## config.mk

```make
export PLATFORM = asap7
export DESIGN_NAME = regfile_wb_arbiter_flat
export DESIGN_NICKNAME = d
export VERILOG_FILES = /design/src/rtl/regfile_wb_arbiter_if.sv /design/src/rtl/regfile_wb_arbiter.sv /design/src/flat_wrapper.sv
export SDC_FILE = /design/constraint.sdc
export NUM_CORES = 1
export LEC_CHECK = 0
export BUFFER_PORTS_ARGS = -buffer_cell BUFx2_ASAP7_75t_R
export CAP_MARGIN = 20
export CORE_AREA = 0.5 0.5 12.1 12.3
export CORNER = TC
export DETAILED_ROUTE_END_ITERATION = 12
export DIE_AREA = 0 0 12.6 12.8
export MAX_ROUTING_LAYER = M5
export PLACE_DENSITY = 0.87
export SYNTH_ARGS = -nofsm -noshare
export SYNTH_HDL_FRONTEND = slang
export SYNTH_SLANG_ARGS = --single-unit
export TNS_END_PERCENT = 50
```

## constraint.sdc

```tcl
# times in ps, capacitances in fF
create_clock -name i_clk -period 820 [get_ports i_clk]
set_input_delay 41 -clock i_clk [delete_from_list [all_inputs] [get_ports i_clk]]
set_output_delay 41 -clock i_clk [all_outputs]
set_load 5 [all_outputs]
```

## src/rtl/regfile_wb_arbiter_if.sv

```systemverilog
// Writeback/issue bundle for regfile_wb_arbiter; slave = arbiter side, master = requesters/issue.
// Forwarding signals exist only when WB_BYPASS_EN is defined.
`ifndef WORD_SIZE
`define WORD_SIZE 32
`endif

interface regfile_wb_arbiter_if #(
  parameter int NUM_REQ = 3
);
  logic [NUM_REQ-1:0]            i_req_valid;
  logic [5*NUM_REQ-1:0]          i_req_rd;
  logic [`WORD_SIZE*NUM_REQ-1:0] i_req_wd;
  logic [NUM_REQ-1:0]            o_req_ready;
  logic                          o_Wen;
  logic [4:0]                    o_Wnum;
  logic [`WORD_SIZE-1:0]         o_Wd;
  logic                          i_issue_en;
  logic [4:0]                    i_issue_rd;
  logic [4:0]                    i_rs1;
  logic [4:0]                    i_rs2;
  logic                          o_hazard;
`ifdef WB_BYPASS_EN
  logic                          o_fwd1_en;
  logic                          o_fwd2_en;
  logic [`WORD_SIZE-1:0]         o_fwd_data;

  modport slave (
    input  i_req_valid, i_req_rd, i_req_wd, i_issue_en, i_issue_rd, i_rs1, i_rs2,
    output o_req_ready, o_Wen, o_Wnum, o_Wd, o_hazard, o_fwd1_en, o_fwd2_en, o_fwd_data
  );

  modport master (
    output i_req_valid, i_req_rd, i_req_wd, i_issue_en, i_issue_rd, i_rs1, i_rs2,
    input  o_req_ready, o_Wen, o_Wnum, o_Wd, o_hazard, o_fwd1_en, o_fwd2_en, o_fwd_data
  );
`else
  modport slave (
    input  i_req_valid, i_req_rd, i_req_wd, i_issue_en, i_issue_rd, i_rs1, i_rs2,
    output o_req_ready, o_Wen, o_Wnum, o_Wd, o_hazard
  );

  modport master (
    output i_req_valid, i_req_rd, i_req_wd, i_issue_en, i_issue_rd, i_rs1, i_rs2,
    input  o_req_ready, o_Wen, o_Wnum, o_Wd, o_hazard
  );
`endif
endinterface

```

## src/rtl/regfile_wb_arbiter.sv

```systemverilog
// Round-robin arbiter for the register-file write port plus busy scoreboard / hazard flag.
// Optional macro WB_BYPASS_EN adds writeback forwarding and masks matching RAW terms.
`ifndef WORD_SIZE
`define WORD_SIZE 32
`endif

module regfile_wb_arbiter #(
  parameter int NUM_REQ = 3
) (
  input  logic                  i_clk,
  input  logic                  i_rst,
  regfile_wb_arbiter_if.slave   bus
);
  localparam int W  = `WORD_SIZE;
  localparam int PW = (NUM_REQ > 1) ? $clog2(NUM_REQ) : 1;

  logic [PW-1:0]  ptr_q, ptr_d;
  logic           wen_q, wen_d;
  logic [4:0]     wnum_q, wnum_d;
  logic [W-1:0]   wd_q, wd_d;
  logic [31:0]    busy_q, busy_d;

  logic [NUM_REQ-1:0] grant;
  logic [PW-1:0]      grant_idx;
  logic               grant_any;
  logic [4:0]         sel_rd;
  logic [W-1:0]       sel_wd;
  logic               wen_out;
  logic               raw1, raw2, waw;
  logic               hazard;
  logic               issue_set;
  logic               fwd1, fwd2;

  // Round-robin search beginning one past the last winner.
  always_comb begin
    grant     = '0;
    grant_idx = '0;
    grant_any = 1'b0;
    for (int unsigned off = 1; off <= NUM_REQ; off++) begin
      int unsigned idx;
      idx = (32'(ptr_q) + off) % NUM_REQ;
      if (!grant_any && bus.i_req_valid[idx]) begin
        grant_any      = 1'b1;
        grant_idx      = PW'(idx);
      end
    end
    if (i_rst) begin
      grant_any = 1'b0;
      grant_idx = '0;
    end
    if (grant_any) begin
      grant[grant_idx] = 1'b1;
    end
  end

  always_comb begin
    sel_rd = bus.i_req_rd[32'(grant_idx)*5 +: 5];
    sel_wd = bus.i_req_wd[32'(grant_idx)*W +: W];
  end

  always_comb begin
    ptr_d  = ptr_q;
    wen_d  = 1'b0;
    wnum_d = wnum_q;
    wd_d   = wd_q;
    if (grant_any) begin
      ptr_d  = grant_idx;
      wen_d  = (sel_rd != 5'd0);
      wnum_d = sel_rd;
      wd_d   = sel_wd;
    end
  end

  // A write already registered is suppressed if reset lands in its cycle.
  assign wen_out = wen_q & ~i_rst;

  always_comb begin
    fwd1 = 1'b0;
    fwd2 = 1'b0;
`ifdef WB_BYPASS_EN
    fwd1 = wen_out && (wnum_q == bus.i_rs1) && (wnum_q != 5'd0);
    fwd2 = wen_out && (wnum_q == bus.i_rs2) && (wnum_q != 5'd0);
`endif
    raw1      = busy_q[bus.i_rs1] & ~fwd1;
    raw2      = busy_q[bus.i_rs2] & ~fwd2;
    waw       = busy_q[bus.i_issue_rd];
    hazard    = bus.i_issue_en & (raw1 | raw2 | waw);
    issue_set = bus.i_issue_en & ~hazard & (bus.i_issue_rd != 5'd0);
  end

  // Clear first, then set, so a newer producer on the same index survives.
  always_comb begin
    busy_d = busy_q;
    if (wen_out) begin
      busy_d[wnum_q] = 1'b0;
    end
    if (issue_set) begin
      busy_d[bus.i_issue_rd] = 1'b1;
    end
    busy_d[0] = 1'b0;
  end

  always_ff @(posedge i_clk) begin
    if (i_rst) begin
      ptr_q  <= PW'(NUM_REQ - 1);
      wen_q  <= 1'b0;
      wnum_q <= '0;
      wd_q   <= '0;
      busy_q <= '0;
    end else begin
      ptr_q  <= ptr_d;
      wen_q  <= wen_d;
      wnum_q <= wnum_d;
      wd_q   <= wd_d;
      busy_q <= busy_d;
    end
  end

  assign bus.o_req_ready = grant;
  assign bus.o_Wen       = wen_out;
  assign bus.o_Wnum      = wnum_q;
  assign bus.o_Wd        = wd_q;
  assign bus.o_hazard    = hazard;
`ifdef WB_BYPASS_EN
  assign bus.o_fwd1_en   = fwd1;
  assign bus.o_fwd2_en   = fwd2;
  assign bus.o_fwd_data  = wd_q;
`endif

endmodule

```

## src/flat_wrapper.sv

```systemverilog
// flat-port wrapper written by rule: the top's interface ports become plain ports
module regfile_wb_arbiter_flat 
#(
  parameter int NUM_REQ = 3
)
  (i_clk, i_rst, bus_i_req_valid, bus_i_req_rd, bus_i_req_wd, bus_i_issue_en, bus_i_issue_rd, bus_i_rs1, bus_i_rs2, bus_o_req_ready, bus_o_Wen, bus_o_Wnum, bus_o_Wd, bus_o_hazard);
  regfile_wb_arbiter_if #(.NUM_REQ(NUM_REQ)) bus_i ();
  input  logic i_clk;
  input  logic i_rst;
  input wire logic [$bits(bus_i.i_req_valid)-1:0] bus_i_req_valid;
  input wire logic [$bits(bus_i.i_req_rd)-1:0] bus_i_req_rd;
  input wire logic [$bits(bus_i.i_req_wd)-1:0] bus_i_req_wd;
  input wire logic [$bits(bus_i.i_issue_en)-1:0] bus_i_issue_en;
  input wire logic [$bits(bus_i.i_issue_rd)-1:0] bus_i_issue_rd;
  input wire logic [$bits(bus_i.i_rs1)-1:0] bus_i_rs1;
  input wire logic [$bits(bus_i.i_rs2)-1:0] bus_i_rs2;
  output wire logic [$bits(bus_i.o_req_ready)-1:0] bus_o_req_ready;
  output wire logic [$bits(bus_i.o_Wen)-1:0] bus_o_Wen;
  output wire logic [$bits(bus_i.o_Wnum)-1:0] bus_o_Wnum;
  output wire logic [$bits(bus_i.o_Wd)-1:0] bus_o_Wd;
  output wire logic [$bits(bus_i.o_hazard)-1:0] bus_o_hazard;
  assign bus_i.i_req_valid = bus_i_req_valid;
  assign bus_i.i_req_rd = bus_i_req_rd;
  assign bus_i.i_req_wd = bus_i_req_wd;
  assign bus_i.i_issue_en = bus_i_issue_en;
  assign bus_i.i_issue_rd = bus_i_issue_rd;
  assign bus_i.i_rs1 = bus_i_rs1;
  assign bus_i.i_rs2 = bus_i_rs2;
  assign bus_o_req_ready = bus_i.o_req_ready;
  assign bus_o_Wen = bus_i.o_Wen;
  assign bus_o_Wnum = bus_i.o_Wnum;
  assign bus_o_Wd = bus_i.o_Wd;
  assign bus_o_hazard = bus_i.o_hazard;
  regfile_wb_arbiter #(.NUM_REQ(NUM_REQ)) u_core (.i_clk(i_clk), .i_rst(i_rst), .bus(bus_i));
endmodule
```

## asap7_excerpts/config.mk

```make
# Excerpt of asap7/config.mk
# A value set with ?= is a default, which the design's own settings replace.
export DONT_USE_CELLS          = *x1p*_ASAP7* *xp*_ASAP7*
export DONT_USE_CELLS          += SDF* ICG*
export IO_PLACER_H             ?= M4
export IO_PLACER_V             ?= M5
export MIN_ROUTING_LAYER       ?= M2
export MIN_CLK_ROUTING_LAYER   ?= M4
export MAX_ROUTING_LAYER       ?= M7
```

## asap7_excerpts/tech.lef

```lef
# Excerpt of asap7/lef/asap7_tech_1x_201209.lef
LAYER M1
  TYPE ROUTING ;
  DIRECTION VERTICAL ;
  PITCH 0.036 ;
  WIDTH 0.018 ;
END M1
LAYER M2
  TYPE ROUTING ;
  DIRECTION HORIZONTAL ;
  WIDTH 0.018 ;
  PITCH 0.045 0.036 ;
END M2
LAYER M3
  TYPE ROUTING ;
  DIRECTION VERTICAL ;
  PITCH 0.036 ;
  WIDTH 0.018 ;
END M3
LAYER M4
  TYPE ROUTING ;
  DIRECTION HORIZONTAL ;
  PITCH 0.048 ;
  WIDTH 0.024 ;
END M4
LAYER M5
  TYPE ROUTING ;
  DIRECTION VERTICAL ;
  PITCH 0.048 ;
  WIDTH 0.024 ;
END M5
LAYER M6
  TYPE ROUTING ;
  DIRECTION HORIZONTAL ;
  PITCH 0.064 ;
  WIDTH 0.032 ;
END M6
LAYER M7
  TYPE ROUTING ;
  DIRECTION VERTICAL ;
  PITCH 0.064 ;
  WIDTH 0.032 ;
  TYPE ROUTING ;
  DIRECTION VERTICAL ;
END M7
# Excerpt of asap7/lef/asap7sc7p5t_28_R_1x_220121a.lef
SITE asap7sc7p5t
  CLASS CORE ;
  SIZE 0.054 BY 0.270 ;
END asap7sc7p5t
```

## asap7_excerpts/setRC.tcl

```tcl
# Excerpt of asap7/setRC.tcl
# Resistance in kohm and capacitance in fF, per um of wire. Final timing uses extracted values instead.
set_layer_rc -layer M2 -resistance 4.62311E-02 -capacitance 1.84542E-01
set_layer_rc -layer M3 -resistance 3.63251E-02 -capacitance 1.53955E-01
set_layer_rc -layer M4 -resistance 2.03083E-02 -capacitance 1.89434E-01
set_layer_rc -layer M5 -resistance 1.93005E-02 -capacitance 1.71593E-01
set_layer_rc -layer M6 -resistance 1.18619E-02 -capacitance 1.76146E-01
set_layer_rc -layer M7 -resistance 1.25311E-02 -capacitance 1.47030E-01
set_wire_rc -signal -resistance 3.23151E-02 -capacitance 1.73323E-01
set_wire_rc -clock -resistance 5.13971E-02 -capacitance 1.44549E-01
```

## asap7_excerpts/cells.lib

```liberty
/* Excerpt of the cell library that the flow read, with its values unchanged. Cells: for some kinds
   of gate, the type with the most instances after synthesis. Some cells of the worst setup path
   after layout are included. Some of that path's arcs have their delay table, in full. All files
   have the units and conditions of the first. Other cells, attributes and tables are omitted. */
/* asap7/lib/NLDM/asap7sc7p5t_AO_RVT_TT_nldm_211120.lib.gz */
library (asap7sc7p5t_AO_RVT_TT_nldm_211120) {
  delay_model : table_lookup;
  capacitive_load_unit (1,ff);
  leakage_power_unit : "1pW";
  time_unit : "1ps";
  voltage_unit : "1V";
  input_threshold_pct_fall : 50;
  input_threshold_pct_rise : 50;
  nom_temperature : 25;
  nom_voltage : 0.7;
  output_threshold_pct_fall : 50;
  output_threshold_pct_rise : 50;
  slew_lower_threshold_pct_fall : 10;
  slew_lower_threshold_pct_rise : 10;
  slew_upper_threshold_pct_fall : 90;
  slew_upper_threshold_pct_rise : 90;
  operating_conditions (PVT_0P7V_25C) {
    process : 1;
    temperature : 25;
    voltage : 0.7;
  }
  cell (AO21x1_ASAP7_75t_R) {
    area : 0.08748;
    leakage_power () {
      value : 121.333;
    }
    pin (Y) {
      direction : output;
      function : "(A1 * A2) + (B)";
      max_capacitance : 46.08;
    }
    pin (A1) {
      direction : input;
      capacitance : 0.556025;
    }
    pin (A2) {
      direction : input;
      capacitance : 0.57002;
    }
    pin (B) {
      direction : input;
      capacitance : 0.570737;
    }
  }
}
/* asap7/lib/NLDM/asap7sc7p5t_INVBUF_RVT_TT_nldm_220122.lib.gz */
library (asap7sc7p5t_INVBUF_RVT_TT_nldm_211120) {
  lu_table_template (delay_template_7x7_x1) {
    variable_1 : input_net_transition;
    variable_2 : total_output_net_capacitance;
  }
  cell (INVx1_ASAP7_75t_R) {
    area : 0.04374;
    leakage_power () {
      value : 51.1588;
    }
    pin (Y) {
      direction : output;
      function : "!A";
      max_capacitance : 46.08;
      timing () {
        related_pin : "A";
        timing_sense : negative_unate;
        timing_type : combinational;
        cell_fall (delay_template_7x7_x1) {
          index_1 ("5, 10, 20, 40, 80, 160, 320");
          index_2 ("0.72, 1.44, 2.88, 5.76, 11.52, 23.04, 46.08");
          values ( \
            "6.00518, 8.39622, 13.0781, 22.4237, 41.1426, 78.379, 153.031", \
            "7.71302, 10.1596, 14.8368, 24.1492, 42.761, 80.0613, 154.617", \
            "10.1061, 13.3743, 18.4017, 27.697, 46.399, 83.5346, 158.105", \
            "13.269, 17.8226, 24.5832, 35.049, 53.655, 90.7296, 165.181", \
            "17.3575, 23.7179, 33.1966, 47.1425, 68.0362, 105.158, 179.514", \
            "22.5185, 31.2389, 44.3655, 63.7283, 92.1292, 134.491, 208.906", \
            "28.6074, 40.4989, 58.5851, 85.3283, 124.678, 182.428, 267.697" \
          );
        }
      }
    }
    pin (A) {
      direction : input;
      capacitance : 0.619928;
    }
  }
}
/* asap7/lib/NLDM/asap7sc7p5t_OA_RVT_TT_nldm_211120.lib.gz */
library (asap7sc7p5t_OA_RVT_TT_nldm_211120) {
  cell (OA211x2_ASAP7_75t_R) {
    area : 0.11664;
    leakage_power () {
      value : 158.446;
    }
    pin (Y) {
      direction : output;
      function : "(A1 * B * C) + (A2 * B * C)";
      max_capacitance : 92.16;
    }
    pin (A1) {
      direction : input;
      capacitance : 0.488092;
    }
    pin (A2) {
      direction : input;
      capacitance : 0.516908;
    }
    pin (B) {
      direction : input;
      capacitance : 0.393812;
    }
    pin (C) {
      direction : input;
      capacitance : 0.404454;
    }
  }
}
/* asap7/lib/NLDM/asap7sc7p5t_SEQ_RVT_TT_nldm_220123.lib */
library (asap7sc7p5t_SEQ_RVT_TT_nldm_220123) {
  cell (DFFHQNx1_ASAP7_75t_R) {
    area : 0.2916;
    leakage_power () {
      value : 229.737;
    }
    pin (QN) {
      direction : output;
      function : "IQN";
      max_capacitance : 46.08;
    }
    pin (CLK) {
      direction : input;
      capacitance : 0.474736;
    }
    pin (D) {
      direction : input;
      capacitance : 0.558822;
    }
    ff (IQN,IQNN) {
      clocked_on : "CLK";
      next_state : "!D";
    }
  }
}
/* asap7/lib/NLDM/asap7sc7p5t_SIMPLE_RVT_TT_nldm_211120.lib.gz */
library (asap7sc7p5t_SIMPLE_RVT_TT_nldm_211120) {
  lu_table_template (delay_template_7x7_x1) {
    variable_1 : input_net_transition;
    variable_2 : total_output_net_capacitance;
  }
  cell (AND3x1_ASAP7_75t_R) {
    area : 0.08748;
    leakage_power () {
      value : 100.76;
    }
    pin (Y) {
      direction : output;
      function : "(A * B * C)";
      max_capacitance : 46.08;
    }
    pin (A) {
      direction : input;
      capacitance : 0.589755;
    }
    pin (B) {
      direction : input;
      capacitance : 0.553015;
    }
    pin (C) {
      direction : input;
      capacitance : 0.55229;
    }
  }
  cell (OR3x1_ASAP7_75t_R) {
    area : 0.08748;
    pin (Y) {
      direction : output;
      function : "(A) + (B) + (C)";
      max_capacitance : 46.08;
      timing () {
        related_pin : "B";
        timing_sense : positive_unate;
        timing_type : combinational;
        cell_fall (delay_template_7x7_x1) {
          index_1 ("5, 10, 20, 40, 80, 160, 320");
          index_2 ("0.72, 1.44, 2.88, 5.76, 11.52, 23.04, 46.08");
          values ( \
            "27.4302, 31.0292, 36.947, 47.2419, 66.3424, 103.807, 178.462", \
            "28.5706, 32.1562, 38.094, 48.3869, 67.5059, 104.964, 179.622", \
            "30.9661, 34.5532, 40.4876, 50.7821, 69.9154, 107.366, 182.025", \
            "35.4464, 39.0772, 45.0603, 55.3883, 74.5117, 111.955, 186.613", \
            "42.1911, 46.0072, 52.2006, 62.8343, 82.1971, 119.682, 194.327", \
            "52.2049, 56.285, 62.7755, 73.5906, 93.0974, 131.046, 205.641", \
            "67.7803, 72.1708, 79.2073, 90.3937, 110.074, 147.822, 223.104" \
          );
        }
      }
    }
    pin (A) {
      direction : input;
      capacitance : 0.591509;
    }
    pin (B) {
      direction : input;
      capacitance : 0.553062;
    }
    pin (C) {
      direction : input;
      capacitance : 0.553348;
    }
  }
}
```

Word-level counts from Yosys, hierarchy flattened
Index checks and enable logic that the tools add are counted.
{"block": "totals", "register_bits": 72, "latch_bits": 0, "mem_bits_rw": 0, "romBits": 0, "in_bits": 132, "output_inout_bits": 42, "elab_cells": 77, "n_memories": 0}
{"block": "op_classes", "n_addsub": 3, "mul": 1, "div": 3, "n_lt_le_gt_ge": 11, "n_eq_ne": 0, "n_shift": 2, "muxes": 29, "n_bitwise": 12, "reduce_logical": 10}
{"op": "< comparator 32 x 3 -> 1 bit (second input constant)", "count": 3}
{"op": "remainder unit 32 x 2 -> 32 bit (second input constant)", "count": 3}
{"op": "variable part select 96 x 8 -> 32 bit", "count": 1}
{"op": "two-way mux 32 bit", "count": 2}
{"op": "bitwise AND 32 bit", "count": 1}
{"op": "NOT 32 bit", "count": 1}
{"op": "bitwise OR 32 bit", "count": 1}
{"op": "< comparator 5 x 6 -> 1 bit (second input constant)", "count": 4}
{"op": "binary-select mux 1 bit (select 5 bit)", "count": 3}
{"op": "variable part select 15 x 6 -> 5 bit", "count": 1}
{"op": "two-way mux 1 bit", "count": 13}
{"op": "demux 1 bit (select 5 bit)", "count": 2}
{"op": "greater-or-equal comparator 5 x 1 -> 1 bit (second input constant)", "count": 2}
{"op": "nonzero test 5 bit", "count": 2}
{"op": "two-way mux 2 bit", "count": 4}
{"op": "adder 2 x 2 -> 3 bit (second input constant)", "count": 2}
{"op": "binary-select mux 1 bit (select 2 bit)", "count": 3}
{"op": "logical AND 1 bit", "count": 5}
{"op": "multiplier 2 x 3 -> 5 bit (second input constant)", "count": 1}
{"op": "bitwise AND 1 bit", "count": 4}
{"op": "adder 2 x 1 -> 3 bit (second input constant)", "count": 1}
{"op": "< comparator 2 x 3 -> 1 bit (second input constant)", "count": 1}
{"op": "two-way mux 3 bit", "count": 1}
{"op": "NOT 1 bit", "count": 3}
{"op": "other kinds (5)", "count": 7}

Longest topological paths before layout
{"block": "depth", "depth_word": 17, "mapped_depth": 10, "ltp_nobuf": 8}

Worst setup path before layout
OpenSTA, ideal clock, no wires.
{"block": "synth_path", "path_type": "input -> output", "start": "in bus_i_rs1[1]", "end": "out bus_o_hazard", "t_arrival_ps": 301.5, "required_time_ps": 779.0, "setup_slack_ps": 477.5, "path_stages": 9, "path_buffers": 3, "cell_sequence": "BUFx2 > BUFx2 > NAND2x1 > OA33x2 > AND4x1 > OR4x1 > NOR2x2 > BUFx6f > AOI21x1"}
{"block": "synth_via", "elab_chain_cells": 5}
{"item": "start: declaration", "line_no": "flat_wrapper.sv:15", "text": "input wire logic [$bits(bus_i.i_rs1)-1:0] bus_i_rs1;"}
{"item": "binary-select mux 1 bit (select 5 bit)", "line_no": "regfile_wb_arbiter.sv:84", "text": "raw1 = busy_q[bus.i_rs1] & ~fwd1;"}
{"item": "two-way mux 1 bit (implied by the code)", "line_no": "regfile_wb_arbiter.sv:84"}
{"item": "bitwise OR 1 bit (2 in a row)", "line_no": "regfile_wb_arbiter.sv:87", "text": "hazard = bus.i_issue_en & (raw1 | raw2 | waw);"}
{"item": "bitwise AND 1 bit", "line_no": "regfile_wb_arbiter.sv:87"}
{"item": "end: declaration", "line_no": "flat_wrapper.sv:21", "text": "output wire logic [$bits(bus_i.o_hazard)-1:0] bus_o_hazard;"}
No other way between the ends. The select of a mux whose other input is x is not followed.

Final worst setup path
{"block": "layout_path", "start": "reg u_core.ptr_q[0]", "end": "out bus_o_req_ready[1]"}
{"block": "layout_via", "elab_chain_cells": 17, "elab_cells_between_ends": 30, "classes_between": "add/sub: 3; div: 3; order compare: 2; mux: 17; reduce/logical: 5"}
{"item": "start: declaration", "line_no": "regfile_wb_arbiter.sv:17", "text": "logic [PW-1:0] ptr_q, ptr_d;"}
{"item": "start signal: assignment", "line_no": "regfile_wb_arbiter.sv:105", "text": "ptr_q <= PW'(NUM_REQ - 1);"}
{"item": "start signal: assignment", "line_no": "regfile_wb_arbiter.sv:111", "text": "ptr_q <= ptr_d;"}
{"item": "adder 2 x 1 -> 3 bit", "line_no": "regfile_wb_arbiter.sv:41", "text": "idx = (32'(ptr_q) + off) % NUM_REQ;"}
{"item": "remainder unit 32 x 2 -> 32 bit", "line_no": "regfile_wb_arbiter.sv:41"}
{"item": "binary-select mux 1 bit (select 2 bit)", "line_no": "regfile_wb_arbiter.sv:42", "text": "if (!grant_any && bus.i_req_valid[idx]) begin"}
{"item": "two-way mux 1 bit (implied by the code)", "line_no": "regfile_wb_arbiter.sv:42"}
{"item": "two-way mux 1 bit", "line_no": "regfile_wb_arbiter.sv:42"}
{"item": "logical NOT 1 bit", "line_no": "regfile_wb_arbiter.sv:42"}
{"item": "logical AND 1 bit", "line_no": "regfile_wb_arbiter.sv:42"}
{"item": "two-way mux 1 bit", "line_no": "regfile_wb_arbiter.sv:42"}
{"item": "logical NOT 1 bit", "line_no": "regfile_wb_arbiter.sv:42"}
{"item": "logical AND 1 bit", "line_no": "regfile_wb_arbiter.sv:42"}
{"item": "two-way mux 2 bit", "line_no": "regfile_wb_arbiter.sv:42"}
{"item": "two-way mux 2 bit", "line_no": "regfile_wb_arbiter.sv:47", "text": "if (i_rst) begin"}
{"item": "< comparator 2 x 3 -> 1 bit (implied by the code) or greater-or-equal comparator 2 x 1 -> 1 bit (tied branches)", "line_no": "regfile_wb_arbiter.sv:52", "text": "grant[grant_idx] = 1'b1;"}
{"item": "logical AND 1 bit (implied by the code)", "line_no": "regfile_wb_arbiter.sv:52"}
{"item": "two-way mux 1 bit (implied by the code)", "line_no": "regfile_wb_arbiter.sv:52"}
{"item": "demux 1 bit (select 2 bit)", "line_no": "regfile_wb_arbiter.sv:52"}
{"item": "two-way mux 3 bit (*)", "line_no": "regfile_wb_arbiter.sv:51", "text": "if (grant_any) begin"}
{"item": "end: declaration", "line_no": "flat_wrapper.sv:17", "text": "output wire logic [$bits(bus_i.o_req_ready)-1:0] bus_o_req_ready;"}
Mark *: on every way between the ends. The rest lies on a longest branch, timed or not. The select of a mux whose other input is x is not followed.

The excerpt's cells in the synthesized netlist
{"lib_cell": "OA211x2", "count": 80, "area_um2": 9.331}
{"lib_cell": "INVx1", "count": 79, "area_um2": 3.455}
{"lib_cell": "DFFHQNx1", "count": 71, "area_um2": 20.704}
{"lib_cell": "AO21x1", "count": 62, "area_um2": 5.424}
{"lib_cell": "AND3x1", "count": 52, "area_um2": 4.549}
{"lib_cell": "OR3x1", "count": 13, "area_um2": 1.137}
{"lib_cell": "types not in the excerpt (26)", "count": 298, "area_um2": 31.828}
{"lib_cell": "all cells", "count": 655, "area_um2": 76.428}

Slew, load and delay along the final worst setup path
Loads are pin plus wire capacitance. Wire resistance can move a delay away from a plain table lookup.
{"block": "layout_launch", "path_type": "register -> output", "launch_clk_at_ps": 61.0}
{"lib_cell": "DFFHQNx1", "pins": "CLK -> QN", "edge_in_out": "rise -> rise", "input_wire_delay_ps": 0.0, "in_slew_ps": 20.3, "load_fF": 4.53, "cell_delay_ps": 72.2}
{"lib_cell": "INVx1", "pins": "A -> Y", "edge_in_out": "rise -> fall", "input_wire_delay_ps": 0.3, "in_slew_ps": 52.7, "load_fF": 2.49, "cell_delay_ps": 25.1}
{"lib_cell": "OR3x1", "pins": "B -> Y", "edge_in_out": "fall -> fall", "input_wire_delay_ps": 0.2, "in_slew_ps": 29.3, "load_fF": 5.54, "cell_delay_ps": 51.7}
{"lib_cell": "NAND3x1", "pins": "B -> Y", "edge_in_out": "fall -> rise", "input_wire_delay_ps": 0.6, "in_slew_ps": 45.9, "load_fF": 0.77, "cell_delay_ps": 25.2}
{"lib_cell": "BUFx3", "pins": "A -> Y", "edge_in_out": "rise -> rise", "input_wire_delay_ps": 0.1, "in_slew_ps": 26.2, "load_fF": 27.09, "cell_delay_ps": 52.7}
{"lib_cell": "INVx1", "pins": "A -> Y", "edge_in_out": "rise -> fall", "input_wire_delay_ps": 0.6, "in_slew_ps": 91.4, "load_fF": 22.23, "cell_delay_ps": 101.0}
{"lib_cell": "BUFx2", "pins": "A -> Y", "edge_in_out": "fall -> fall", "input_wire_delay_ps": 5.4, "in_slew_ps": 174.9, "load_fF": 5.19, "cell_delay_ps": 61.4}
{"block": "layout_path_end", "t_arrival_ps": 458.1, "required_time_ps": 779.0, "setup_slack_ps": 320.9}

==> results.ini <==
[run_status]
status=finished clean

[worst_hold_path]
min_path_type=in2reg
hp-start=bus_i_issue_rd[1]

[clock_network]
clkSinkCount=71
cts_resized=0
cts_buffers=9
max-clock-path-buffers=2
htreeDepth=3
root_buffer=BUFx4
cts_tree=built
hold_buffers=0
cts_setup_buffers=0
clkLatencyLatePin_ps=62
clk_pin_slew_ps=22

[die]
io_pins=174
row_count=43
start_util_pct=57.0
die_y_um=12.8
die_area_sq_um=161
coreArea_sq_um=134
dieWidth_um=12.6

[timing]
setup_violations=0
worstMarginPinSlew_ps=246
post-route-period-util_pct=60.9
rsz0062_at_grt=no
fin_crit_ps=499
setup-tns-final_ps=0
hold_viol=0
slew_viol_final=0
fmax_ghz=2.00
fin_worst_skew_ps=3.66
slew_headroom_pct=23.1

[detailed_routing]
vias_per_cell=7.86
wl_m4_um=233
post_drt_wl_per_cell_um=2.09
ant_nets=0
vias=6874
wl_m2_um=631
drc_errors=0
wl_m3_um=895
drt-total-wl_um=1830
drt_iter0_drc=283
firstDrtPassIters=4

[layout]
multi_input_area_sq_um=47.4
fin_util_pct=65.9
nets=917
fillers=686
regArea_sq_um=20.7
area_delta_synth_final_pct=15.7
drive_above_1_share_pct=44.7
diodes=0

[placed_design]
dp_hpwl_um=1410
gp_routability_congestion=0.615
portBuffers=173

[global_routing]
overflow=0
grt_pass1_wl_um=2900
grt_pass1_vias=6446
grtUsageTotal_pct=17.8
grt_max_degree=56

[synth]
synth_top_area_share_pct=27.1
syn_area_sq_um=76.4
yosysUniqueCellTypes=32
syn_avg_cell_area_sq_um=0.117
synthTopCellsByCount=OA211x2 (80), INVx1 (79), DFFHQNx1 (71)
ys_top_cells_by_area=DFFHQNx1 (27%), OA211x2 (12%), AO21x1 (7.1%)
synth-seq-area-share_pct=27.1
ys.flop_type=DFFHQNx1
synth_top_cell_by_area=DFFHQNx1
syn_inst=655
yosysMostFrequentCell=OA211x2
synthArstFlopShare_pct=0
synth_nets=787
yosysWarningCount=1
ys_ff_latch=71

[worst_setup_path]
worstReg2RegStart=u_core.ptr_q[0]
path_class=reg2out
cp-endpoint=bus_o_req_ready[1]
cp_max_fo=38
startpoint=u_core.ptr_q[0]
arrival_ps=458
rr_endpoint=u_core.bus.o_Wd[30]
crit_required_ps=779
cp-end-kind=output pin
rrSetupSlack_ps=333
r2r_cells=9
start_kind=flop

[pwr]
p_sw_share_pct=31.6
combPwrFrac_pct=32.1
clkPwrFrac_pct=24.9
intPower_w=0.000178
ir_drop_mv=1.31
leakage_nw=74.6
p_sw_w=0.0000825
seqPwrFrac_pct=43.0
power_density_nw_per_um2=2950

[run]
maxCapViolations=0

per-layer routing:
metal | vias to the layer above | GRT usage, % | share of wire (%)
M1 | 2634 | - | -
M2 | 3514 | 29.9 | 34
M3 | 631 | 28.6 | 49
M4 | 95 | 4.23 | 13
M5 | 0 | 3.98 | 3.8
M6 | 0 | - | 0
M7 | - | - | 0
power groups by stage:
| stage | sequential [W] | clock (W) | combinational [W] |
|---|---|---|---|
| after floorplan | 0.000115 | 0 | 0.0000656 |
| after global placement | 0.000116 | 0 | 0.0000820 |
| after detailed placement | 0.000116 | 0 | 0.0000832 |
| after CTS | 0.000112 | 0.0000648 | 0.0000833 |
| after global routing | 0.000113 | 0.0000680 | 0.0000870 |
| final | 0.000112 | 0.0000649 | 0.0000838 |
worst max-delay path, cell delays in order (launching register included):
cell and delay, ps:
DFFHQNx1 72, INVx1 25, OR3x1 52, NAND3x1 25
BUFx3 53, INVx1 101, BUFx2 61
state kept, by name, indices dropped and copies added, names as in the netlist:
name               flops
u_core.wen_q           1
u_core.busy_q         31
u_core.bus.o_Wd       32
u_core.ptr_q           2
u_core.bus.o_Wnum      5
worst min-delay path by stage:
stage                  endpoint  slack, ps  depth (start not counted)
2_1_floorplan  u_core.busy_q[2]         61                          2
3_3_place_gp   u_core.busy_q[2]         64                          2
3_5_place_dp   u_core.busy_q[2]         66                          2
4_1_cts        u_core.busy_q[2]         26                          3
5_1_grt        u_core.busy_q[2]         27                          3
6_report       u_core.busy_q[2]         29                          3
metrics by stage:
step | total power (W) | area [sq um] | cells | hold slack (ps) | worst slack, ps
final | 0.000261 | 88.4 | 874 | 28.8 | 321
after floorplan | 0.000181 | 76.4 | 655 | 61.3 | 478
after global placement | 0.000198 | 86.9 | 860 | 64.1 | 320
after global routing | 0.000268 | 88.4 | 874 | 26.6 | 300
after CTS | 0.000260 | 88.4 | 874 | 26.0 | 319
after detailed placement | 0.000200 | 86.9 | 860 | 66.4 | 301
final cells by class:
class	instances	area share [%]
well taps	86	2.84
clock buffers	14	1.70
multi-input cells	448	53.6
repair buffers	176	14.6
inverters	79	3.91
flip-flops and latches	71	23.4
kinds of logic (layout without fill, tap and decap cells):
group / after synthesis / in the layout / synth area share, %
and+or+nand+nor: 201 / 201 / 23.7
buffers and inverters: 136 / 269 / 10.9
DFF: 71 / 71 / 27.1
AOI/OAI and AO/OA: 247 / 247 / 38.4
layout by cell type (no fill, tap or decap):
cell type and instances:
OR2x2 4, AO22x2 5, AOI21x1 9, OR3x1 13
OAI21x1 6, AND3x1 52, AOI22x1 1, BUFx3 3
AO221x1 33, AO21x1 62, NOR2x2 1, INVx1 79
BUFx2 175, AO21x2 14, OA33x2 1, OR5x1 2
BUFx4f 2, BUFx4 9, OR4x1 6, AND2x2 47
OA211x2 80, DFFHQNx1 71, OAI22x1 1, AO22x1 1
NAND3x1 1, AOI221x1 2, BUFx10 1, AOI211x1 22
NAND2x1 46, AND4x1 15, OA21x2 10, NOR2x1 14
Power figures use the tool's default switching activity.
